## config.mk

```make
export PLATFORM = asap7
export DESIGN_NAME = alu_arbiter
export DESIGN_NICKNAME = d
export VERILOG_FILES = /design/src/rtl/alu_arbiter.sv
export SDC_FILE = /design/constraint.sdc
export NUM_CORES = 1
export LEC_CHECK = 0
export BUFFER_PORTS_ARGS = -buffer_cell BUFx2_ASAP7_75t_R
export CAP_MARGIN = 10
export CORE_ASPECT_RATIO = 1.4
export CORE_MARGIN = 0.75
export CORE_UTILIZATION = 42
export CORNER = WC
export DETAILED_ROUTE_END_ITERATION = 7
export PLACE_DENSITY = 0.69
export SYNTH_ARGS = -nofsm -noshare
export SYNTH_HDL_FRONTEND = slang
export SYNTH_SLANG_ARGS = --single-unit
```

## constraint.sdc

```tcl
# times in ps, capacitances in fF
create_clock -name clk -period 510 [get_ports clk]
set_input_delay 153 -clock clk [delete_from_list [all_inputs] [get_ports clk]]
set_output_delay 153 -clock clk [all_outputs]
set_load 5 [all_outputs]
```

## src/rtl/alu_arbiter.sv

```systemverilog
// Two-requester round-robin arbiter in front of the shared EX-stage add/sub ALU.
// Each transaction walks IDLE (grant/accept) -> EXEC (drive ALU) -> RESP (hold result until taken).
module alu_arbiter #(
  parameter int WIDTH = 32
) (
  input  logic                    clk,
  input  logic                    resetN,
  input  logic                    req0Valid,
  input  logic                    req1Valid,
  input  logic [3:0]              req0Op,
  input  logic [3:0]              req1Op,
  input  logic signed [WIDTH-1:0] req0A,
  input  logic signed [WIDTH-1:0] req0B,
  input  logic signed [WIDTH-1:0] req1A,
  input  logic signed [WIDTH-1:0] req1B,
  output logic                    req0Ready,
  output logic                    req1Ready,
  output logic [3:0]              aluOperation,
  output logic signed [WIDTH-1:0] aluA,
  output logic signed [WIDTH-1:0] aluB,
  input  logic signed [WIDTH-1:0] aluResult,
  output logic                    resp0Valid,
  output logic                    resp1Valid,
  input  logic                    resp0Ready,
  input  logic                    resp1Ready,
  output logic signed [WIDTH-1:0] respData,
  output logic                    grantId
);

  localparam logic [3:0] OP_ADD = 4'b0010;

  typedef enum logic [1:0] {
    IDLE = 2'd0,
    EXEC = 2'd1,
    RESP = 2'd2
  } state_e;

  state_e                  state_q, state_d;
  logic                    grant_q, grant_d;
  logic                    last_grant_q, last_grant_d;
  logic [3:0]              op_q, op_d;
  logic signed [WIDTH-1:0] a_q, a_d;
  logic signed [WIDTH-1:0] b_q, b_d;
  logic signed [WIDTH-1:0] data_q, data_d;

  logic both_valid;
  logic any_valid;
  logic sel;
  logic accept;
  logic resp_taken;

  // On a tie the requester that did not win last time gets the slot.
  always_comb begin
    both_valid = req0Valid & req1Valid;
    any_valid  = req0Valid | req1Valid;
    sel        = both_valid ? ~last_grant_q : req1Valid;
    accept     = (state_q == IDLE) & any_valid & resetN;
    resp_taken = (state_q == RESP) & (grant_q ? resp1Ready : resp0Ready);
  end

  // State register
  always_ff @(posedge clk or negedge resetN) begin
    if (!resetN) begin
      state_q <= IDLE;
    end else begin
      state_q <= state_d;
    end
  end

  // Next-state logic
  always_comb begin
    state_d = state_q;
    case (state_q)
      IDLE:    if (accept) state_d = EXEC;
      EXEC:    state_d = RESP;
      RESP:    if (resp_taken) state_d = IDLE;
      default: state_d = IDLE;
    endcase
  end

  // Transaction payload, grant bookkeeping and the captured result.
  always_comb begin
    grant_d      = grant_q;
    last_grant_d = last_grant_q;
    op_d         = op_q;
    a_d          = a_q;
    b_d          = b_q;
    data_d       = data_q;
    if (accept) begin
      grant_d      = sel;
      last_grant_d = sel;
      op_d         = sel ? req1Op : req0Op;
      a_d          = sel ? req1A  : req0A;
      b_d          = sel ? req1B  : req0B;
    end
    if (state_q == EXEC) begin
      data_d = aluResult;
    end
  end

  always_ff @(posedge clk or negedge resetN) begin
    if (!resetN) begin
      grant_q      <= 1'b0;
      last_grant_q <= 1'b1;
      op_q         <= OP_ADD;
      a_q          <= '0;
      b_q          <= '0;
      data_q       <= '0;
    end else begin
      grant_q      <= grant_d;
      last_grant_q <= last_grant_d;
      op_q         <= op_d;
      a_q          <= a_d;
      b_q          <= b_d;
      data_q       <= data_d;
    end
  end

  // Output logic; the ALU sees a harmless add of zeros whenever it is not owned.
  always_comb begin
    req0Ready    = accept & ~sel;
    req1Ready    = accept &  sel;
    aluOperation = OP_ADD;
    aluA         = '0;
    aluB         = '0;
    if (state_q == EXEC) begin
      aluOperation = op_q;
      aluA         = a_q;
      aluB         = b_q;
    end
    resp0Valid = (state_q == RESP) & ~grant_q;
    resp1Valid = (state_q == RESP) &  grant_q;
    respData   = data_q;
    grantId    = grant_q;
  end

endmodule

```

**Yosys cells after proc, flatten, opt, wreduce, memory -nomap -nowiden**

Cells that the tools add are included.
Widths: inputs -> output; s select.

- Flip-flop bits (word level): 104
- Input port bits: 174
- Output and inout port bits: 105
- Logic and storage cells: 36

- Eq/ne operators: 4
- Multiplexer cells: 11
- Bitwise logic cells: 12
- Reductions and logical operators: 2

Operators with widths:

| operator | count |
|---|---|
| $mux 32 | 4 |
| $and 1x1->1 | 8 |
| $mux 4 | 2 |
| $pmux 2 s3 | 1 |
| $mux 2 | 2 |
| $ne 2x2->1 const B | 2 |
| $not 1->1 | 3 |
| $eq 2x1->1 const B | 1 |
| $eq 2x2->1 const B | 1 |
| $logic_not 2->1 | 1 |
| $mux 1 | 2 |
| $reduce_and 2->1 | 1 |
| $or 1x1->1 | 1 |

**Longest topological paths before layout**

Gate-level depths: netlist of run 1.

- Depth in word-level cells: 5
- Depth in mapped cells: 6
- Mapped depth without buffers: 4

**Least setup slack after synthesis of run 1**

No wires, ideal clock.

- Kind: input to output
- Start point: in resetN
- End point: out req0Ready
- Arrival time: 355.1 ps
- Data required time: 357.0 ps
- Slack: 1.9 ps
- Stages: 5
- Path buffers: 1
- Path through: AND3x1 OAI21x1 INVx2 BUFx3 AND2x2

- Cells in the longest elaborated chain, start to end: 2

Ends and longest elaborated chain:

| item | RTL line | text |
|---|---|---|
| from (decl) | 7 | `input logic resetN,` |
| $and 1x1->1 | 57 | `accept = (state_q == IDLE) & any_valid & resetN;` |
| $and 1x1->1 | 121 | `req0Ready = accept & ~sel;` |
| to (decl) | 16 | `output logic req0Ready,` |

Every way passes these cells.

**Worst setup path in the final report of run 1**

- Start point: reg state_q[0]
- End point: out req0Ready

- Cells in the longest elaborated chain, start to end: 4

Ends and longest elaborated chain:

| item | RTL line | text |
|---|---|---|
| from (decl) | 38 | `state_e state_q, state_d;` |
| from (signal assigned) | 66 | `state_q <= state_d;` |
| $logic_not 2->1 | 57 |  |
| $and 1x1->1 (2 in series) | 57 |  |
| $and 1x1->1 | 121 |  |

Every way passes these cells.

==> results_dict.tcl, run 1 <==
set metrics [dict create \
    p_leak_nw 1240 \
    clockRootBuffer "BUFx4" \
    async_flop_share_pct 100 \
    ys_top_cells_by_area "DFFASRHQNx1, AO221x1, AND3x1" \
    cp_slowest_cell "DFFASRHQNx1" \
    place_congestion 0.578 \
    synth_top_area_share_pct 46.7 \
    syn_inst 623 \
    cp_max_fo 2 \
    slew_violations 0 \
    vias 7399 \
    clk_pin_slew_ps 48 \
    drt_wl_total_um 2320 \
    crit_chain "BUFx3 -> AND3x4 -> OAI21x1 -> INVx3 -> AND2x4 -> BUFx6f" \
    port_buffers 278 \
    fmax_mhz 1840 \
    final_nets 1155 \
    synth_compound_area_share_pct 23.9 \
    htree_levels 3 \
    pwr-share-comb_pct 56.4 \
    vias_per_cell 6.68 \
    setup_slack_ps -32.8 \
    seqPwrFrac_pct 33.4 \
    p_sw_mw 0.432 \
    worst_pin_slew_ps 224 \
    initial_core_util_pct 42.9 \
    wl_m3_um 1070 \
    synth-xor-area-share_pct 0 \
    wl_per_cell_um 2.09 \
    finalNonFillerCells 1108 \
    rr_worst_depth 7 \
    path_class "reg -> out" \
    power.total_mw 1.07 \
    drt_first_pass_iters 4 \
    cts_tree "built" \
    crit_path_max_incr_delay_ps 113 \
    dp_cells 1083 \
    hold_depth 3 \
    p_int_mw 0.637 \
    die_h_um 18.3 \
    drt-initial-drc-count 166 \
    cap_viol_max_count 0 \
    antenna_cells 0 \
    drc 0 \
    pwr-share-clk_pct 10.2 \
    hold_buffers 0 \
    r2r_slack_ps 56 \
    crit_arrival_ps 390 \
    yosys_warnings 1 \
    synth_seq_cells 104 \
    powerDensity_nw_per_um2 9290 \
    clkLatencyLatePin_ps 100 \
    ys_dominant_reg_cell "DFFASRHQNx1" \
    hold_violations 0 \
    num_rows 61 \
    layout_min_cycle_time_ps 543 \
    cts_buffer_depth 2 \
    dieArea_um2 246 \
    peakVddDrop_v 0.00360 \
    grt-ovfl-total 0 \
    violations "negative setup slack" \
    r2r_end "b_q[5]" \
    multi_input_area_um2 36.0 \
    m4_length_um 285 \
    status "finished with violations" \
    synth_common_cells "INVx1, DFFASRHQNx1, AND3x1" \
    crit_required_ps 357 \
    cp-start-kind "register" \
    ant_nets 0 \
    hold_class "in -> reg" \
    yosysMostFrequentCell "INVx1" \
    min_from "aluResult[30]" \
    yosysSeqAreaShare_pct 46.7 \
    sw_frac_of_total_pct 40.3 \
    io_pins 279 \
    synth.avg_cell_area_um2 0.135 \
    hold_end "respData[30]" \
    syn-cell-area_um2 84.3 \
    relSlewSlack_pct 30.1 \
    fin_skew_ps 8.91 \
    cts_sinks 104 \
    synth_comb_area_leader "compound AO/OA/AOI/OAI gates" \
    gr-usage-all-layers_pct 11.4 \
    post_route_cells_drive_above_1_share_pct 47.2 \
    seq_area_um2 39.4 \
    die_x_um 13.5 \
    hpwl_um 1600 \
    numCtsBuffers 9 \
    endpoint_kind "output pin" \
    fill_cells 1109 \
    grt_max_degree 74 \
    area_growth_pct 36.6 \
    core_area_um2 197 \
    synthAdderAreaFrac_pct 0 \
    timing.final.crit_share_pct 106 \
    yosys.area_share.simple_pct 18.5 \
    grt_pass1_vias 6921 \
    r2r-start "state_q[0]" \
    finalSetupTns_ps -1568 \
    yosysTopAreaCell "DFFASRHQNx1" \
    setup_viol 72 \
    rsz0062_at_grt "yes" \
    ys_types 15 \
    grt_pass1_wl_um 3550 \
    wl_m2_um 739 \
]
-- cell usage in the layout (no fill, tap or decap) --
cell | netlist | routed
INVx4 | 0 | 1
AO21x2 | 1 | 1
AND2x2 | 70 | 69
OAI21x1 | 1 | 1
INVx5 | 0 | 3
BUFx4 | 0 | 11
TIEHIx1 | 1 | 104
AO21x1 | 35 | 35
OA21x2 | 68 | 68
BUFx2 | 57 | 213
BUFx3 | 4 | 78
AO221x1 | 68 | 68
NAND2x1 | 3 | 3
BUFx10 | 0 | 2
CKINVDCx5p33 | 0 | 1
AND2x4 | 0 | 1
AND3x4 | 0 | 2
DFFASRHQNx1 | 104 | 104
BUFx6f | 0 | 5
INVx1 | 105 | 103
OR3x1 | 2 | 2
BUFx5 | 0 | 3
INVx3 | 0 | 2
AND3x1 | 103 | 101
BUFx12f | 0 | 5
-- sequential cells by signal (all words and copies together) (netlist names) --
register	count
respData	32
grantId	1
b_q	32
a_q	32
op_q	4
state_q	2
last_grant_q	1
-- final cells by class --
class / count / area share [%]
flip-flops and latches: 104 / 34.2
multi-input cells: 351 / 31.3
repair buffers: 305 / 21.6
inverters: 106 / 4.13
tie cells: 104 / 3.95
well taps: 122 / 3.09
clock buffers: 12 / 1.22
clock inverters: 4 / 0.532
-- power groups by stage --
stage	clock network [mW]	logic (mW)	registers, mW
after floorplan	0	0.441	0.362
after global placement	0	0.563	0.364
after detailed placement	0	0.563	0.365
after CTS	0.110	0.602	0.358
after global routing	0.116	0.630	0.362
final	0.109	0.603	0.358
-- metal layers --
metal	GRT usage (%)	part of all wire [%]	vias to the layer above
M1	-	-	2730
M2	22.9	32	3885
M3	22.3	46	584
M4	4.53	12	200
M5	6.71	9.5	0
M6	0	0	0
M7	0	0	-
-- worst max-delay path, delay by kind of cell, from the launching register on --
kind,cells,cell delay [ps]
DFF,1,113
and+or+nand+nor,2,71
buffers and inverters,3,86
AOI/OAI and AO/OA,1,18
-- cells by family (layout without fill, tap and decap cells) --
family,count (synthesis),after routing
compound gates,173,173
buf+inv,167,427
flops,104,104
other cells,1,104
simple gates,178,178
-- worst max-delay path by stage --
stage	to	slack [ps]	from	cells past startpoint
6_report	req0Ready	-33	state_q[0]	6
5_1_grt	req0Ready	-47	state_q[0]	6
4_1_cts	req0Ready	-34	state_q[0]	6
3_5_place_dp	req0Ready	9	resetN	6
3_3_place_gp	req0Ready	7	resetN	6
2_1_floorplan	req0Ready	2	resetN	5
-- what timing repair did --
action | in CTS | in global routing
gates cloned | 2 | 2
setup endpoints to repair | 72 | 72
pin swaps | 38 | 5
setup buffers | 5 | 0
resized for setup | 101 | 2
-- through the flow --
step / utilization, % / instance area (µm²) / setup slack, ps / hold slack [ps]
after global placement: 56.0 / 110 / 6.74 / 102
after CTS: 58.5 / 115 / -33.9 / 91.0
after floorplan: - / 88.8 / 1.91 / 103
final: 58.6 / 115 / -32.8 / 93.7
after detailed placement: 56.0 / 110 / 8.83 / 102
after global routing: 58.6 / 115 / -46.9 / 86.4
Power figures use the tool's default switching activity.
==> run 2, diff against run 1 <==
--- a/config.mk
+++ b/config.mk
@@ -12,7 +12,9 @@
 export CORE_UTILIZATION = 42
 export CORNER = WC
 export DETAILED_ROUTE_END_ITERATION = 7
+export MAX_ROUTING_LAYER = M5
 export PLACE_DENSITY = 0.69
+export SETUP_SLACK_MARGIN = 40.0
 export SYNTH_ARGS = -nofsm -noshare
 export SYNTH_HDL_FRONTEND = slang
 export SYNTH_SLANG_ARGS = --single-unit
==> run 2 against run 1 <==
  * The run still ends with negative setup slack unresolved
  * Routed wire length is 4.3% higher
  * Via count is 1.8% higher
  * Sequential cell count stayed put
  * Critical path depth stayed put
  * Clock-buffer cell count is 2 lower
  * Sequential power hardly changed
  * Critical path type unchanged
  * Largest cell class unchanged
  * Largest power group unchanged
==> results_dict.tcl, run 2 (same netlist as run 1, synthesis figures left out) <==
set metrics [dict create \
    drt_first_pass_iters 4 \
    final_cell_mix "BUFx2, DFFASRHQNx1, TIEHIx1" \
    hpwl_um 1530 \
    io_pins 279 \
    grt_pass1_vias 7143 \
    hold_violations 0 \
    num_rows 61 \
    whs_ps 92.9 \
    fmax_mhz 1830 \
    crit_path_max_incr_delay_ps 120 \
    endpoint_kind "output pin" \
    slew_violations 0 \
    gr-usage-m2_pct 24.8 \
    drt_wl_total_um 2420 \
    p_leak_nw 1330 \
    die_x_um 13.5 \
    cp_slowest_cell "DFFASRHQNx1" \
    multi_input_area_um2 36.0 \
    seq_area_um2 39.4 \
    place_congestion 0.599 \
    vias_per_cell 6.65 \
    seqPwrFrac_pct 32.2 \
    grt_max_degree 71 \
    cts_buffer_depth 2 \
    timing.final.crit_share_pct 107 \
    cap_viol_max_count 0 \
    peakVddDrop_v 0.00361 \
    powerDensity_nw_per_um2 9360 \
    status "finished with violations" \
    numCtsBuffers 9 \
    final_cell_area_um2 119 \
    drt-initial-drc-count 229 \
    worst_pin_slew_ps 224 \
    final_common_cell "BUFx2" \
    clockRootBuffer "BUFx4" \
    grt_pass1_wl_um 3660 \
    path_class "reg -> out" \
    dieArea_um2 246 \
    groute.layer.m3.usage_pct 23.1 \
    clk_pin_slew_ps 50 \
    rsz0062_at_grt "yes" \
    setup_slack_ps -35.4 \
    finalNonFillerCells 1133 \
    ant_nets 0 \
    wl_m3_um 1150 \
    power.total_mw 1.11 \
    htree_levels 3 \
    violations "negative setup slack" \
    final_nets 1180 \
    gr-max-usage-layer "M2" \
    p_int_mw 0.663 \
    dp_cells 1078 \
    crit_arrival_ps 392 \
    pwr-share-clk_pct 9.3 \
    m4_length_um 280 \
    cts_tree "built" \
    core_area_um2 197 \
    post_route_cells_drive_above_1_share_pct 48.5 \
    grt-ovfl-total 0 \
    p_sw_mw 0.450 \
    cp.buffers_inverters 3 \
    cts_sinks 104 \
    initial_core_util_pct 42.9 \
    setup_viol 72 \
    die_h_um 18.3 \
    crit_required_ps 357 \
    area_growth_pct 41.1 \
    path_delay_family "flip-flops" \
    sw_frac_of_total_pct 40.4 \
    layout_min_cycle_time_ps 545 \
    hold_class "in -> reg" \
    drc 0 \
    wl_per_cell_um 2.14 \
    cp-start-kind "register" \
    m4_usage_pct 3.66 \
    cp_max_fo 4 \
    clkLatencyLatePin_ps 100 \
    wl_m2_um 805 \
    antenna_cells 0 \
    vias 7532 \
    pwr-share-comb_pct 58.5 \
    finish.utilization_pct 60.6 \
    pre_cts_slack_ps 13.3 \
    finalSetupTns_ps -1885 \
    relSlewSlack_pct 30.1 \
    fin_skew_ps 8.36 \
    gr-usage-all-layers_pct 15.3 \
    fill_cells 1120 \
    port_buffers 278 \
    crit_chain "BUFx3 -> AND3x4 -> OAI21x1 -> INVx3 -> AND2x4 -> BUFx6f" \
    dpl_cell_area_um2 110 \
]
[run 2: what timing repair did]
| action | in CTS | in global routing |
|---|---|---|
| gates resized for setup | 118 | 21 |
| hold buffers | 0 | 0 |
| cloned | 12 | 3 |
| pin swaps | 13 | 15 |
| setup endpoints to repair | 72 | 118 |
| setup buffers | 15 | 9 |
[run 2: path summary, 6_finish.rpt]
check	start	endpoint	slack, ps	depth (start not counted)
worst max-delay path	state_q[1]	req0Ready	-35	6
worst min-delay path	aluResult[15]	respData[15]	93	3
worst max register to register	state_q[1]	b_q[11]	51	8
worst min register to register	respData[15]	respData[15]	101	2
max in group asynchronous	resetN	a_q[29]	210	3
min in group asynchronous	resetN	a_q[1]	103	2
[run 2: area by class of cell]
class | instances | area share [%]
Timing Repair Buffer | 330 | 24.1
Clock inverter | 6 | 0.894
Clock buffer | 10 | 0.833
Tie cell | 104 | 3.82
Multi-Input combinational cell | 351 | 30.2
Inverter | 106 | 3.99
Tap cell | 122 | 2.99
Sequential cell | 104 | 33.1
[run 2: worst register-to-register path: stages (launching register included)]
cell	delay [ps]
DFFASRHQNx1	120
BUFx3	42
AND3x4	37
OAI21x1	18
BUFx2	36
BUFx2	31
BUFx12f	42
AO221x1	72
OA21x2	33
[run 2: layer usage]
layer	up-vias	part of all wire, %
M6	0	0
M2	3957	33
M7	-	0
M1	2780	-
M3	622	48
M4	173	12
M5	0	7.4
[run 2: power by group through the flow]
stage	registers (mW)	clock network, mW	logic, mW
4_1_cts	0.358	0.104	0.633
3_5_place_dp	0.365	0	0.559
5_1_grt	0.363	0.110	0.680
3_3_place_gp	0.364	0	0.559
2_1_floorplan	0.362	0	0.442
6_report	0.358	0.103	0.652
==> run 3, diff against run 2 <==
--- a/config.mk
+++ b/config.mk
@@ -5,10 +5,9 @@
 export SDC_FILE = /design/constraint.sdc
 export NUM_CORES = 1
 export LEC_CHECK = 0
-export BUFFER_PORTS_ARGS = -buffer_cell BUFx2_ASAP7_75t_R
+export BUFFER_PORTS_ARGS = -buffer_cell BUFx4_ASAP7_75t_R
 export CAP_MARGIN = 10
 export CORE_ASPECT_RATIO = 1.4
-export CORE_MARGIN = 0.75
 export CORE_UTILIZATION = 42
 export CORNER = WC
 export DETAILED_ROUTE_END_ITERATION = 7
==> run 3 against run 2 <==
  * The flow still finishes with violations (negative setup slack)
  * Power grew 1.7%
  * Sequential power is essentially flat
  * Worst hold slack gained 8.5 ps
  * Clock-buffer cell count grew 2
  * Clock skew shrank 1.5 ps
  * Non-clock buffer count shrank 24
  * Routed wire length shrank 0.66%
  * First-iteration DRC count shrank 6.1%
  * Combinational power grew 2%
  * Sequential cell count is the same
  * Clock power grew 5%
  * Critical endpoint unchanged
==> results_dict.tcl, run 3 (same netlist as run 1, synthesis figures left out) <==
set metrics [dict create \
    core_area_um2 197 \
    vias_per_cell 6.54 \
    endpoint_kind "output pin" \
    min_from "respData[9]" \
    setup_slack_ps -28.1 \
    fin_skew_ps 6.87 \
    drc 0 \
    violations "negative setup slack" \
    grt-ovfl-total 0 \
    timing.final.crit_share_pct 106 \
    setup_viol 72 \
    powerDensity_nw_per_um2 9120 \
    hold_depth 2 \
    ant_nets 0 \
    peakVddDrop_v 0.00313 \
    post_route_cells_drive_above_1_share_pct 47.4 \
    dp_cells 1082 \
    final_cell_mix "BUFx4, DFFASRHQNx1, TIEHIx1" \
    hold_violations 0 \
    numCtsBuffers 9 \
    final_nets 1156 \
    cp.buffers_inverters 3 \
    antenna_cells 0 \
    path_class "reg -> out" \
    clk_pin_slew_ps 46 \
    power.total_mw 1.13 \
    status "finished with violations" \
    whs_ps 101 \
    grt_pass1_wl_um 3650 \
    cts_tree "built" \
    hold_end "respData[9]" \
    grt_max_degree 71 \
    r2r_end "b_q[17]" \
    cp-start-kind "register" \
    rr_worst_depth 7 \
    drt-initial-drc-count 215 \
    gr-usage-all-layers_pct 14.5 \
    area_growth_pct 47.3 \
    grt_pass1_vias 6811 \
    drt_wl_total_um 2400 \
    drt_first_pass_iters 4 \
    worst_pin_slew_ps 259 \
    finish.utilization_pct 63.2 \
    dpl_cell_area_um2 118 \
    hpwl_um 1650 \
    final_cell_area_um2 124 \
    relSlewSlack_pct 19.1 \
    fmax_mhz 1860 \
    slew_violations 0 \
    num_rows 61 \
    crit_chain "BUFx3 -> AND3x4 -> OAI21x1 -> INVx3 -> AND2x4 -> BUFx6f" \
    cap_viol_max_count 0 \
    crit_required_ps 357 \
    clkLatencyLatePin_ps 97 \
    die_x_um 14.0 \
    cp_max_fo 2 \
    port_buffers 278 \
    crit_path_max_incr_delay_ps 112 \
    clockRootBuffer "BUFx4" \
    dieArea_um2 262 \
    cts_sinks 104 \
    crit_arrival_ps 385 \
    path_delay_family "flip-flops" \
    final_common_cell "BUFx4" \
    r2r-start "state_q[0]" \
    io_pins 279 \
    initial_core_util_pct 42.9 \
    place_congestion 0.597 \
    hold_buffers 0 \
    finalNonFillerCells 1108 \
    layout_min_cycle_time_ps 538 \
    wl_per_cell_um 2.17 \
    die_h_um 18.8 \
    rsz0062_at_grt "yes" \
    p_leak_nw 1540 \
    vias 7249 \
    cp_slowest_cell "DFFASRHQNx1" \
    htree_levels 3 \
    hold_class "reg -> reg" \
    r2r_slack_ps 49 \
    cts_buffer_depth 2 \
]
## run 3: cell types whose count changed in the layout (fill, tap and decap cells not counted), moves of 2 or more
cell	before	now
BUFx2	222	8
AND3x2	0	2
BUFx4	12	236
BUFx12f	12	4
CKINVDCx6p67	2	0
BUFx6f	11	54
BUFx3	76	5
BUFx10	0	2
## run 3: report_power, final
group | internal (mW) | leakage (nW) | switching [mW]
Sequential | 0.331 | 262 | 0.0275
Combinational | 0.319 | 1250 | 0.345
Clock | 0.0457 | 31.2 | 0.0627
Total | 0.696 | 1540 | 0.435
## run 3: worst max path at each step
stage                           from         to  slack (ps)  depth (start not counted)
after floorplan               resetN  req0Ready          29                          5
after global placement        resetN  req0Ready          10                          6
after detailed placement      resetN  req0Ready          10                          6
after CTS                 state_q[1]  req0Ready         -29                          6
after global routing      state_q[0]  req0Ready         -43                          6
final                     state_q[0]  req0Ready         -28                          6
## run 3: cell type report
class	instances	area, µm²
timing repair buffer	306	34.2
tap	122	3.56
multi-input combinational	351	35.9
tie	104	4.55
clock buffer	12	1.50
clock inverter	3	0.277
inverter	106	4.77
sequential	104	39.4
fill	1100	72.3
## run 3: worst min-delay path: cells and delay by family (launching register included)
family / cells / cell delay (ps)
flops: 1 / 84
buf+inv: 1 / 15
compound gates: 1 / 32
## run 3: through the flow
step	worst slack, ps	TNS (ps)
finish	-28.1	-1231
global placement	10.2	0
detailed placement	10.4	0
floorplan	28.7	0
CTS	-28.8	-1407
global route	-42.7	-2327
## run 3: routing by layer
layer	vias up	routed length, µm	share of wire [%]	global-route usage (%)
M3	557	1050	44	20.1
M5	0	229	9.5	6.51
M4	169	297	12	5.24
M2	3792	825	34	23.5
M7	-	0	0	-
M1	2731	-	-	-
M6	0	0	0	-
## run 3: timing repair
item                                    in CTS  in global routing
pin swaps                                    5                 16
endpoints found under the setup margin      72                122
resized for setup                          127                 10
setup buffers                                7                  1
gates cloned                                 2                  1
